**src/rtl/vga_output_stage_if.sv**
```systemverilog
// Pixel stream between the renderer/sync generator and the VGA output stage.
// One pixel per clock, no flow control: every cycle carries a pixel, qualified by i_visible.
interface vga_output_stage_if #(
    parameter int OUT_BITS = 3
);
    logic                i_hsync;
    logic                i_vsync;
    logic                i_visible;
    logic [9:0]          i_hpos;
    logic [9:0]          i_vpos;
    logic [7:0]          i_r;
    logic [7:0]          i_g;
    logic [7:0]          i_b;
    logic                o_hsync;
    logic                o_vsync;
    logic                o_visible;
    logic                o_frame_odd;
    logic [OUT_BITS-1:0] o_r;
    logic [OUT_BITS-1:0] o_g;
    logic [OUT_BITS-1:0] o_b;

    modport master (
        output i_hsync, i_vsync, i_visible, i_hpos, i_vpos, i_r, i_g, i_b,
        input  o_hsync, o_vsync, o_visible, o_frame_odd, o_r, o_g, o_b
    );

    modport slave (
        input  i_hsync, i_vsync, i_visible, i_hpos, i_vpos, i_r, i_g, i_b,
        output o_hsync, o_vsync, o_visible, o_frame_odd, o_r, o_g, o_b
    );
endinterface

```
**src/rtl/vga_output_stage.sv**
```systemverilog
// VGA output stage: 2-cycle pipeline quantising 8-bit colour to OUT_BITS with
// 2x2 ordered dither (phase flipped every frame), saturation and sync polarity.
module vga_output_stage #(
    parameter int OUT_BITS        = 3,
    parameter int DITHER_EN       = 1,
    parameter int SYNC_ACTIVE_LOW = 1
) (
    input  logic                 i_clk,
    input  logic                 i_rst,
    vga_output_stage_if.slave    vga
);
    localparam int SHIFT = 8 - OUT_BITS;

    // Stage 1: registered copies of the inputs
    logic       s1_hsync;
    logic       s1_vsync;
    logic       s1_visible;
    logic       s1_x;
    logic       s1_y;
    logic [7:0] s1_r;
    logic [7:0] s1_g;
    logic [7:0] s1_b;

    logic       prev_vsync;
    logic       parity;

    // Output register
    logic                q_hsync;
    logic                q_vsync;
    logic                q_visible;
    logic [OUT_BITS-1:0] q_r;
    logic [OUT_BITS-1:0] q_g;
    logic [OUT_BITS-1:0] q_b;

    // Stage 2 combinational results
    logic                vsync_rise;
    logic [1:0]          bayer;
    logic [8:0]          offset;
    logic [OUT_BITS-1:0] d_r;
    logic [OUT_BITS-1:0] d_g;
    logic [OUT_BITS-1:0] d_b;

    logic unused_pos_bits;
    assign unused_pos_bits = ^{vga.i_hpos[9:1], vga.i_vpos[9:1]};

    function automatic logic [OUT_BITS-1:0] quantise(input logic [7:0] c, input logic [8:0] off);
        logic [8:0] sum;
        logic [7:0] sat;
        sum = {1'b0, c} + off;
        sat = sum[8] ? 8'hff : sum[7:0];
        return sat[7 -: OUT_BITS];
    endfunction

    always_ff @(posedge i_clk) begin
        if (i_rst) begin
            s1_hsync   <= 1'b0;
            s1_vsync   <= 1'b0;
            s1_visible <= 1'b0;
            s1_x       <= 1'b0;
            s1_y       <= 1'b0;
            s1_r       <= 8'd0;
            s1_g       <= 8'd0;
            s1_b       <= 8'd0;
            prev_vsync <= 1'b0;
            parity     <= 1'b0;
        end else begin
            s1_hsync   <= vga.i_hsync;
            s1_vsync   <= vga.i_vsync;
            s1_visible <= vga.i_visible;
            s1_x       <= vga.i_hpos[0];
            s1_y       <= vga.i_vpos[0];
            s1_r       <= vga.i_r;
            s1_g       <= vga.i_g;
            s1_b       <= vga.i_b;
            prev_vsync <= s1_vsync;
            if (vsync_rise) begin
                parity <= ~parity;
            end
        end
    end

    // The pixel sharing a cycle with the vsync edge still sees the old parity.
    always_comb begin
        vsync_rise = s1_vsync & ~prev_vsync;
        bayer      = 2'd0;
        offset     = 9'd0;
        d_r        = '0;
        d_g        = '0;
        d_b        = '0;
        case ({s1_y ^ parity, s1_x})
            2'b00:   bayer = 2'd0;
            2'b01:   bayer = 2'd2;
            2'b10:   bayer = 2'd3;
            default: bayer = 2'd1;
        endcase
        if (DITHER_EN != 0) begin
            offset = ({7'd0, bayer} << SHIFT) >> 2;
        end
        if (s1_visible) begin
            d_r = quantise(s1_r, offset);
            d_g = quantise(s1_g, offset);
            d_b = quantise(s1_b, offset);
        end
    end

    always_ff @(posedge i_clk) begin
        if (i_rst) begin
            q_hsync   <= 1'b0;
            q_vsync   <= 1'b0;
            q_visible <= 1'b0;
            q_r       <= '0;
            q_g       <= '0;
            q_b       <= '0;
        end else begin
            q_hsync   <= s1_hsync;
            q_vsync   <= s1_vsync;
            q_visible <= s1_visible;
            q_r       <= d_r;
            q_g       <= d_g;
            q_b       <= d_b;
        end
    end

    assign vga.o_hsync     = (SYNC_ACTIVE_LOW != 0) ? ~q_hsync : q_hsync;
    assign vga.o_vsync     = (SYNC_ACTIVE_LOW != 0) ? ~q_vsync : q_vsync;
    assign vga.o_visible   = q_visible;
    assign vga.o_r         = q_r;
    assign vga.o_g         = q_g;
    assign vga.o_b         = q_b;
    assign vga.o_frame_odd = parity;
endmodule

```
**src/flat_wrapper.sv**
```systemverilog
// flat-port wrapper written by rule: the top's interface ports become plain ports
module vga_output_stage_flat 
#(
    parameter int OUT_BITS        = 3,
    parameter int DITHER_EN       = 1,
    parameter int SYNC_ACTIVE_LOW = 1
)
  (i_clk, i_rst, vga_i_hsync, vga_i_vsync, vga_i_visible, vga_i_hpos, vga_i_vpos, vga_i_r, vga_i_g, vga_i_b, vga_o_hsync, vga_o_vsync, vga_o_visible, vga_o_frame_odd, vga_o_r, vga_o_g, vga_o_b);
  vga_output_stage_if #(.OUT_BITS(OUT_BITS)) vga_i ();
  input  logic i_clk;
  input  logic i_rst;
  input wire logic [$bits(vga_i.i_hsync)-1:0] vga_i_hsync;
  input wire logic [$bits(vga_i.i_vsync)-1:0] vga_i_vsync;
  input wire logic [$bits(vga_i.i_visible)-1:0] vga_i_visible;
  input wire logic [$bits(vga_i.i_hpos)-1:0] vga_i_hpos;
  input wire logic [$bits(vga_i.i_vpos)-1:0] vga_i_vpos;
  input wire logic [$bits(vga_i.i_r)-1:0] vga_i_r;
  input wire logic [$bits(vga_i.i_g)-1:0] vga_i_g;
  input wire logic [$bits(vga_i.i_b)-1:0] vga_i_b;
  output wire logic [$bits(vga_i.o_hsync)-1:0] vga_o_hsync;
  output wire logic [$bits(vga_i.o_vsync)-1:0] vga_o_vsync;
  output wire logic [$bits(vga_i.o_visible)-1:0] vga_o_visible;
  output wire logic [$bits(vga_i.o_frame_odd)-1:0] vga_o_frame_odd;
  output wire logic [$bits(vga_i.o_r)-1:0] vga_o_r;
  output wire logic [$bits(vga_i.o_g)-1:0] vga_o_g;
  output wire logic [$bits(vga_i.o_b)-1:0] vga_o_b;
  assign vga_i.i_hsync = vga_i_hsync;
  assign vga_i.i_vsync = vga_i_vsync;
  assign vga_i.i_visible = vga_i_visible;
  assign vga_i.i_hpos = vga_i_hpos;
  assign vga_i.i_vpos = vga_i_vpos;
  assign vga_i.i_r = vga_i_r;
  assign vga_i.i_g = vga_i_g;
  assign vga_i.i_b = vga_i_b;
  assign vga_o_hsync = vga_i.o_hsync;
  assign vga_o_vsync = vga_i.o_vsync;
  assign vga_o_visible = vga_i.o_visible;
  assign vga_o_frame_odd = vga_i.o_frame_odd;
  assign vga_o_r = vga_i.o_r;
  assign vga_o_g = vga_i.o_g;
  assign vga_o_b = vga_i.o_b;
  vga_output_stage #(.OUT_BITS(OUT_BITS), .DITHER_EN(DITHER_EN), .SYNC_ACTIVE_LOW(SYNC_ACTIVE_LOW)) u_core (.i_clk(i_clk), .i_rst(i_rst), .vga(vga_i));
endmodule
```
**config.mk**
```make
export PLATFORM = asap7
export DESIGN_NAME = vga_output_stage_flat
export DESIGN_NICKNAME = d
export VERILOG_FILES = /design/src/rtl/vga_output_stage_if.sv /design/src/rtl/vga_output_stage.sv /design/src/flat_wrapper.sv
export SDC_FILE = /design/constraint.sdc
export NUM_CORES = 1
export LEC_CHECK = 0
export ABC_AREA = 1
export CAP_MARGIN = 20
export CELL_PAD_IN_SITES_DETAIL_PLACEMENT = 0
export CELL_PAD_IN_SITES_GLOBAL_PLACEMENT = 1
export CORE_MARGIN = 1.2
export CORE_UTILIZATION = 50
export CORNER = BC
export CTS_BUF_LIST = BUFx4_ASAP7_75t_R BUFx8_ASAP7_75t_R BUFx16f_ASAP7_75t_R
export DETAILED_ROUTE_END_ITERATION = 6
export DONT_BUFFER_PORTS = 1
export GPL_TIMING_DRIVEN = 0
export PLACE_DENSITY_LB_ADDON = 0.05
export SYNTH_ARGS = -nofsm -noshare
export SYNTH_HDL_FRONTEND = slang
export SYNTH_SLANG_ARGS = --single-unit
```
**constraint.sdc**
```tcl
# times in ps, capacitances in fF
create_clock -name i_clk -period 390 [get_ports i_clk]
set_input_delay 39 -clock i_clk [delete_from_list [all_inputs] [get_ports i_clk]]
set_output_delay 39 -clock i_clk [all_outputs]
set_load 1 [all_outputs]
```
# Word-level counts from Yosys, hierarchy flattened
# Index checks and enable logic that the tools add are counted.
# totals
out_inout_bits	13
register_bits	42
input_bits	49
# classes
eq_ne	2
n_reduce_logical	2
n_mux	4
addsub	3
bitwise	6
# op_table
cell	count
$add 8x5->9	3
$mux 8	3
$pmux 2 s3	1
$not 1->1	4
$eq 2x1->1 const B	1
$eq 2x2->1 const B	1
$logic_not 2->1	1
$reduce_or 2->1	1
$and 1x1->1	1
$xor 1x1->1	1

# Logic depth before layout (Yosys ltp)
# Gate-level depths: netlist (run 1).
# logic_depth
word_depth	5
ltp_mapped	6
mapped_depth_nobuf	6

# Worst setup path before layout (run 1)
# No wires, ideal clock.
# synth_path
path_kind	register to register
startpoint	register u_core.parity (netlist: u_core.vga.o_frame_odd)
endpoint	register u_core.q_b[0] (netlist: u_core.vga.o_b[0])
arrival_time_ps	161.3
slack_ps	213.4
t_required_ps	374.7
synth_period_minus_slack_ps	176.6
stages_incl_launch_ff	7
n_path_buf	0
setup_ps	15.3
cell_sequence	DFFHQNx1 > XOR2x2 > XOR2x1 > OAI21x1 > NAND2x2 > NOR2x1 > NOR2x2
# synth_via
elab_chain_cells	5
# synth_rtl
item	line_no	rtl
start: declaration	vga_output_stage.sv:25	logic parity;
start signal: assignment	vga_output_stage.sv:77	parity <= ~parity;
$xor 1x1->1 *	vga_output_stage.sv:90	case ({s1_y ^ parity, s1_x})
$eq 2x2->1, or another cell as far along	vga_output_stage.sv:90	
$pmux 2 s3 *	vga_output_stage.sv:90	
$add 8x5->9 *	vga_output_stage.sv:49	sum = {1'b0, c} + off;
$mux 8 *	vga_output_stage.sv:50	sat = sum[8] ? 8'hff : sum[7:0];
end signal: assignment	vga_output_stage.sv:113	q_b <= '0;
end signal: assignment	vga_output_stage.sv:120	q_b <= d_b;
end: declaration	vga_output_stage.sv:33	logic [OUT_BITS-1:0] q_b;
# Every way passes the cells marked *; elsewhere a longest branch is shown, timed or not.
# A chain may end at the register's enable or synchronous reset.

# Worst setup path in the final report (run 1)
# layout_path
startpoint	register u_core.parity (netlist: u_core.vga.o_frame_odd)
endpoint	register u_core.q_b[1] (netlist: u_core.vga.o_b[1])
# The elaborated chain is that of the path after synthesis.

==> impl_metrics.toml, run 1 <==
[die]
start_util_pct = 52.9
coreArea_sq_um = 36.2
io-pin-count = 62
row_count = 22
die_w_microns = 8.59
die_y_microns = 8.59
dieArea_sq_um = 73.8

[synth]
synth_cells = 137
synth_common_cells = "DFFHQNx1 (33), INVx1 (28), AND2x2 (20), NOR2x1 (13), AOI21x1 (9)"
seq_area_frac_synth_pct = 50.2
synth_cell_types = 19
ys_async_sr_fraction_pct = 0
syn_area_sq_um = 19.2
syn_avg_cell_area_sq_um = 0.140
yosys_warnings = 1
synth_top_cell_area_share_pct = 50.2
synthMostInstantiatedCell = "DFFHQNx1"
yosys_most_used_dff = "DFFHQNx1"
syn_nets = 186
synth_area_leader_cell = "DFFHQNx1"
ys_top_cells_by_area = "DFFHQNx1 (50%), AND2x2 (9.1%), INVx1 (6.4%), NOR2x1 (5.9%), AOI21x1 (5.5%)"
synth_seq_cells = 33

[timing]
final_hold_viol_count = 0
finalCriticalPeriod_ps = 180
hold_slack_ps = 5.68
rsz0062_at_grt = "false"
slew_headroom_pct = 85.0
drv_slew = 0
timing.final.ws_setup_ps = 210
period_share_pct = 46.1
setup_tns_ps = 0
max_slew.worst_pin.slew_ps = 47.9
fmaxAchievable_mhz = 5560
setup_violations = 0
skew_ps = 1.93

[worst_setup_path]
crit_arrival_ps = 209
critPathMaxFanout = 7
crit_start = "u_core.vga.o_frame_odd"
worstSetupEndpointType = "register"
start_kind = "register"
criticalPathCategory = "register to register"
reg2reg_slack_ps = 210
r2r-end = "u_core.vga.o_b[1]"
crit_required_ps = 419
timing.rr.start = "u_core.vga.o_frame_odd"
r2r_cells = 6

[routing]
antenna_left = 0
first_iter_violations = 20
wl_per_cell_microns = 1.12
drc_errors = 0
vias = 1020
routed_wl_microns = 236
vias_per_cell = 4.86
first_pass_iters = 3

[global_routing]
grt_use_total_pct = 4.49
grt_max_degree = 11
grt_use_m4_pct = 3.49
busiest_layer = "M2"
first_global_vias = 1037
use_m2_pct = 8.16
grt_util_m3_pct = 7.86
gr-total-overflow = 0
grt_first_pass_wirelength_microns = 417

[layout]
fin_nets = 214
antenna_cells = 0
area_delta_synth_final_pct = 19.0
fin_area_sq_um = 22.8
drive_above_1_share_pct = 36.7

[worst_hold_path]
holdCritPathClass = "primary input to register"
whs_path_depth = 2
min_to = "u_core.prev_vsync"
hp-start = "i_rst"

[power]
power_uw = 255
ir_drop_mv = 2.98
power_density_nw_per_um2 = 11200
p_leak_nw = 13.1

[clock_network]
cts-root-buf = "BUFx4"
numCtsBuffers = 5
cts_resized = 0
clock-sinks = 33
clockBufferDepth = 2
path_clk_slew_ps = 14
clock_latency_ps = 40
cts_setup_buffers = 0
cts_tree = "done"
h-tree-depth = 2

[placed_design]
place_hpwl_microns = 195
dpl-instance-area_sq_um = 20.4
place_ws_ps = 206
numPortBuffers = 0
gp_congestion = 0.498

[run]
cap_violations = 0

[status]
outcome = "complete, no violations"
[where the power goes]
| group | switching, mW | leakage, nW | internal [mW] |
|---|---|---|---|
| Combinational | 0.0167 | 7.13 | 0.0144 |
| Clock | 0.0394 | 0.609 | 0.0487 |
| Sequential | 0.00379 | 5.32 | 0.132 |
[layout make-up]
cell class                 count  area [sq um]
inverter                      28          1.22
buffer                         2         0.146
multi-input combinational     74          8.16
clock buffer                   8         0.816
sequential                    33          9.62
timing repair buffer          21          1.53
fill                         185          13.5
tap                           44          1.28
[stage by stage]
stage	util [%]	cells
floorplan	-	137
global placement	56.4	181
detailed placement	56.4	181
CTS	62.9	210
global route	62.9	210
finish	62.9	210
[layout by cell type, fill, tap and decap left out, types with 3 or more instances in the layout]
| cell | count |
|---|---|
| NAND2x1 | 4 |
| OA21x2 | 3 |
| NAND3x1 | 6 |
| AND2x2 | 20 |
| INVx1 | 28 |
| OAI21x1 | 6 |
| DFFHQNx1 | 33 |
| BUFx4 | 8 |
| BUFx2 | 23 |
| NOR2x1 | 13 |
| AOI21x1 | 9 |
[cells by family after synthesis]
kind of cell / count (synthesis) / synth area share [%]
compound gates: 20 / 12.1
xor+xnor: 4 / 3.42
simple gates: 50 / 27.1
buf+inv: 30 / 7.15
flops: 33 / 50.2
[worst max path at each step]
stage | to | slack (ps)
3_3_place_gp | u_core.vga.o_b[0] | 207
5_1_grt | u_core.vga.o_g[1] | 201
2_1_floorplan | u_core.vga.o_b[0] | 213
3_5_place_dp | u_core.vga.o_b[0] | 206
4_1_cts | u_core.vga.o_b[1] | 209
6_report | u_core.vga.o_b[1] | 210
[state kept, by name (all words and copies together), names as in the netlist]
name,count
u_core.s1_hsync,1
u_core.s1_vsync,1
u_core.s1_x,1
u_core.s1_g,5
u_core.prev_vsync,1
u_core.s1_visible,1
u_core.s1_r,5
u_core.vga.o_b,3
u_core.vga.o_frame_odd,1
u_core.vga.o_g,3
u_core.q_hsync,1
u_core.vga.o_visible,1
u_core.vga.o_r,3
u_core.s1_b,5
u_core.s1_y,1
[layer usage]
layer	vias to the layer above	routed length, microns
M1	464	-
M2	489	92
M3	49	100
M4	18	25
M5	0	18
M6	0	0
M7	-	0
[critical path, stage by stage (launching register included)]
cell and delay (ps):
DFFHQNx1 48, XOR2x2 42, XOR2x1 23, OAI21x1 21, NAND2x2 15, NAND2x1 9
AOI21x1 9
[timing repair]
item / CTS / global route
hold endpoints to repair: 22 / 0
hold buffers: 21 / 0
endpoints found under the setup margin: 0 / 0
Note: power is estimated with default switching activity, not from simulation.
==> run 2, diff against run 1 <==
Settings changed: CORE_UTILIZATION 50 to 46.
Clock period 390 ps to 170 ps, I/O delays scaled along.
==> impl_metrics.toml, run 2 (synthesized netlist as in run 1, its figures left out) <==
[clock_network]
clock_latency_ps = 40
numCtsBuffers = 5
cts_tree = "done"
clockBufferDepth = 2
clock-sinks = 33
h-tree-depth = 2
path_clk_slew_ps = 14
cts-root-buf = "BUFx4"

[placed_design]
numPortBuffers = 0
place_inst = 183
gp_congestion = 0.486
place_hpwl_microns = 207
place_ws_ps = -14.5

[timing]
finalCriticalPeriod_ps = 166
setup_violations = 0
rsz0062_at_grt = "true"
fmaxAchievable_mhz = 6010
max_slew.worst_pin.slew_ps = 47.5
slew_headroom_pct = 85.2
drv_slew = 0
skew_ps = 1.74
timing.final.ws_setup_ps = 3.57
period_share_pct = 97.9
final_hold_viol_count = 0

[worst_setup_path]
criticalPathCategory = "register to register"
start_kind = "register"
slowest_delay_ps = 41
critPathMaxFanout = 4
worstSetupEndpointType = "register"
crit_required_ps = 199
slowest_stage = "DFFHQNx1"
cp_common_cell = "AOI21x1"
crit_arrival_ps = 195
path_cells = "XOR2x2 -> XOR2x1 -> AOI21x1 -> NAND2x2 -> NAND2x1 -> AOI21x1"

[layout]
area_delta_synth_final_pct = 38.7
drive_above_1_share_pct = 51.2
fin_util_pct = 67.2
fin_nets = 262
final_common_cell = "BUFx2"
finalNonFillerCells = 259
antenna_cells = 0
top_regs = "u_core.s1_b x5, u_core.s1_g x5, u_core.s1_r x5"
final_cell_mix = "BUFx2 (66), DFFHQNx1 (33), INVx1 (28)"

[status]
outcome = "complete, no violations"

[routing]
vias = 1224
wl_per_cell_microns = 1.12
first_iter_violations = 2
drc_errors = 0
antenna_left = 0
vias_per_cell = 4.73
routed_wl_microns = 290
first_pass_iters = 2

[die]
die_w_microns = 8.85
die_y_microns = 8.85
dieArea_sq_um = 78.4
io-pin-count = 62
start_util_pct = 48.4
coreArea_sq_um = 39.6
row_count = 23

[power]
ir_drop_mv = 7.13
power_density_nw_per_um2 = 23200
p_leak_nw = 15.6

[global_routing]
grt_max_degree = 11
first_global_vias = 1277
grt_first_pass_wirelength_microns = 506
gr-total-overflow = 0
grt_use_total_pct = 5.19

[worst_hold_path]
holdCritPathClass = "primary input to register"

[run]
cap_violations = 0
-- run 2: cell type report --
cell class / instances / area [sq um]
clock buffer: 7 / 0.787
multi-input combinational: 74 / 8.30
buffer: 2 / 0.146
inverter: 28 / 1.22
tap: 46 / 1.34
sequential: 33 / 9.62
timing repair buffer: 69 / 5.16
fill: 209 / 13.0
-- run 2: layer usage --
layer	wire, microns	share of wire [%]	global-route usage (%)
M2	100	34	8.97
M3	141	49	10.3
M4	29	10	3.76
M5	18	6.2	2.48
M6	0	0	0
M7	0	0	0
-- run 2: critical path: cells and delay by family (launching register included) --
| kind | cells | cell delay [ps] |
|---|---|---|
| flip-flops | 1 | 41 |
| AO/OA/AOI/OAI | 2 | 33 |
| XOR/XNOR | 2 | 55 |
| AND/OR/NAND/NOR | 2 | 24 |
-- run 2: final timing paths --
kind | cells past startpoint | from | slack, ps | to
worst max-delay path | 6 | u_core.s1_y | 4 | u_core.vga.o_g[1]
worst max register to register | 6 | u_core.s1_y | 4 | u_core.vga.o_g[1]
worst min-delay path | 4 | i_rst | 10 | u_core.q_hsync
worst min register to register | 1 | u_core.s1_hsync | 34 | u_core.q_hsync
-- run 2: repair_timing --
item,CTS,global route
resized for setup,0,1
hold buffers,62,2
hold endpoints to repair,25,2
pin swaps,1,4
endpoints found under the setup margin,7,4
setup buffers,3,2
-- run 2: stage by stage --
stage               setup TNS (ps)  total power, mW  hold slack [ps]  instance area, sq um
finish                           0            0.615             10.3                  26.6
global route                 -6.57            0.635             10.0                  26.6
CTS                              0            0.614          0.00363                  26.1
detailed placement           -53.5            0.382             13.1                  20.5
global placement             -46.5            0.381             12.7                  20.5
floorplan                    -9.74            0.377             12.2                  19.2
-- run 2: report_power, final --
part	internal (mW)	total [mW]	switching, mW	leakage, nW
Combinational	0.0555	0.103	0.0477	9.63
Clock	0.110	0.201	0.0908	0.609
Sequential	0.303	0.311	0.00833	5.32
Total	0.469	0.615	0.147	15.6
==> run 3, diff against run 2 <==
Settings changed: ABC_AREA 1 to unset, CTS_CLUSTER_DIAMETER set to 8.
==> impl_metrics.toml, run 3 <==
[worst_setup_path]
timing.rr.start = "u_core.vga.o_frame_odd"
r2r_cells = 4
cpLargestDelayFamily = "simple AND/OR/NAND/NOR gates"
reg2reg_slack_ps = 10
criticalPathCategory = "register to register"
worstSetupEndpointType = "register"
crit_arrival_ps = 198
r2r-end = "u_core.vga.o_b[0]"
start_kind = "register"
critPathMaxFanout = 8
slowest_stage = "DFFHQNx2"
slowest_delay_ps = 48
path_cells = "XNOR2x1 -> AND2x4 -> OR5x1 -> OA211x2"
critPathBufInv = 0
crit_required_ps = 208

[routing]
wl_per_cell_microns = 1.26
first_iter_violations = 12
first_pass_iters = 2
m4_length_microns = 35
routed_wl_microns = 325
wl_m2_microns = 114
wl_m3_microns = 154
vias_per_cell = 5.30
vias = 1361
drc_errors = 0
antenna_left = 0

[timing]
setup_violations = 0
skew_ps = 1.68
max_slew.worst_pin.slew_ps = 42.2
final_hold_viol_count = 0
period_share_pct = 94.1
rsz0062_at_grt = "false"
drv_slew = 0
slew_headroom_pct = 86.8
finalCriticalPeriod_ps = 160
fmaxAchievable_mhz = 6250

[layout]
area_delta_synth_final_pct = 35.6
fin_nets = 260
antenna_cells = 0
fin_util_pct = 65.8
drive_above_1_share_pct = 57.3
top_regs = "u_core.s1_b x5, u_core.s1_g x5, u_core.s1_r x5"
final_cell_mix = "BUFx2 (67), DFFHQNx1 (32), INVx1 (26)"
final_common_cell = "BUFx2"

[synth]
yosys_most_used_dff = "DFFHQNx1"
synth_seq_cells = 33
synth_top_cell_area_share_pct = 49.7
syn_area_sq_um = 19.3
seq_area_frac_synth_pct = 49.7
ys_top_cells_by_area = "DFFHQNx1 (50%), AND2x2 (11%), INVx1 (5.9%), OA211x2 (4.8%), OR5x1 (3.0%)"
syn_avg_cell_area_sq_um = 0.139
synth_cells = 139
synthMostInstantiatedCell = "DFFHQNx1"
synth_area_leader_cell = "DFFHQNx1"
yosys_warnings = 1
ys_async_sr_fraction_pct = 0
synth_cell_types = 25
syn_nets = 188
synth_common_cells = "DFFHQNx1 (33), INVx1 (26), AND2x2 (24), OA211x2 (8), NOR2x1 (6)"

[worst_hold_path]
whs_path_depth = 4
holdCritPathClass = "primary input to register"
hp-start = "i_rst"
min_to = "u_core.prev_vsync"

[status]
outcome = "complete, no violations"

[power]
power_density_nw_per_um2 = 23300
p_leak_nw = 15.6
ir_drop_mv = 7.11
power_uw = 612

[die]
start_util_pct = 48.5
dieArea_sq_um = 78.9
io-pin-count = 62
coreArea_sq_um = 39.9
die_w_microns = 8.89
row_count = 23
die_y_microns = 8.89

[global_routing]
grt_use_total_pct = 5.58
grt_first_pass_wirelength_microns = 550
gr-total-overflow = 0
first_global_vias = 1357
grt_max_degree = 11

[placed_design]
gp_congestion = 0.485
numPortBuffers = 0
place_hpwl_microns = 232

[clock_network]
clockBufferDepth = 2
h-tree-depth = 2
cts-root-buf = "BUFx4"
numCtsBuffers = 5
path_clk_slew_ps = 15
cts_tree = "done"
clock-sinks = 33
clock_latency_ps = 40

[run]
cap_violations = 0
==> run 3: cell count changes in the layout (fill, tap and decap cells not counted), moves of 3 or more <==
| cell | before | now |
|---|---|---|
| OA211x2 | 0 | 8 |
| AOI21x1 | 9 | 2 |
| NOR2x1 | 13 | 6 |
| NAND3x1 | 5 | 0 |
| OR5x1 | 0 | 5 |
| AND2x2 | 20 | 24 |
| AND4x1 | 0 | 4 |
| OAI21x1 | 6 | 2 |
| OR4x1 | 0 | 3 |
==> run 3: tightest hold or removal path: cells and delay by family <==
kind	cells	cell delay [ps]
AND/OR/NAND/NOR	1	6
buffers and inverters	3	39
==> run 3: routing by layer <==
metal / vias to the layer above / share of wire (%) / GRT usage [%]
M1: 596 / - / -
M2: 682 / 35 / 9.87
M3: 62 / 47 / 11.0
M4: 21 / 11 / 3.26
M5: 0 / 6.2 / 3.45
M6: 0 / 0 / 0
M7: - / 0 / 0
==> run 3: power breakdown <==
group	total, mW	leakage (nW)	switching (mW)	internal [mW]
registers	0.315	5.36	0.0118	0.303
clock network	0.202	0.609	0.0913	0.110
logic	0.0959	9.59	0.0386	0.0574
==> run 3: final cells by class <==
type	instances	area (sq um)
flip-flops and latches	33	9.64
well taps	46	1.34
inverters	27	1.20
plain buffers	4	0.306
clock buffers	7	0.787
multi-input cells	75	8.22
fillers	203	13.7
repair buffers	65	4.75
==> run 3: how the worst max path moves through the flow <==
stage	from	end	slack [ps]	cells past startpoint
finish	u_core.vga.o_frame_odd	u_core.vga.o_b[0]	10	4
global route	u_core.vga.o_frame_odd	u_core.vga.o_b[0]	7	4
CTS	u_core.vga.o_frame_odd	u_core.vga.o_b[0]	0.5	4
detailed placement	u_core.vga.o_frame_odd	u_core.vga.o_b[0]	-5	4
global placement	u_core.vga.o_frame_odd	u_core.vga.o_b[0]	-4	4
floorplan	u_core.vga.o_frame_odd	u_core.vga.o_b[0]	3	4
==> run 3: repair_timing <==
| action | CTS | global route |
|---|---|---|
| gates resized for setup | 0 | 1 |
| hold buffers | 64 | 0 |
| hold endpoints to repair | 23 | 0 |
| setup buffers | 0 | 1 |
| setup endpoints to repair | 0 | 5 |
==> run 3: cells by family after synthesis <==
family          share of synthesized area (%)
compound gates                           14.8
xor+xnor                                 1.73
buf+inv                                  7.76
flops                                    49.7
simple gates                             26.0
==> run 3: stage by stage <==
step	setup WS (ps)	TNS (ps)	std cells	hold WS [ps]	area, sq um
finish	10.1	0	257	9.72	26.2
global route	6.71	0	257	10.3	26.2
CTS	0.508	0	256	8.46	26.1
detailed placement	-4.83	-8.18	185	12.8	20.7
global placement	-3.76	-3.95	185	12.8	20.7
floorplan	3.09	0	139	12.2	19.3
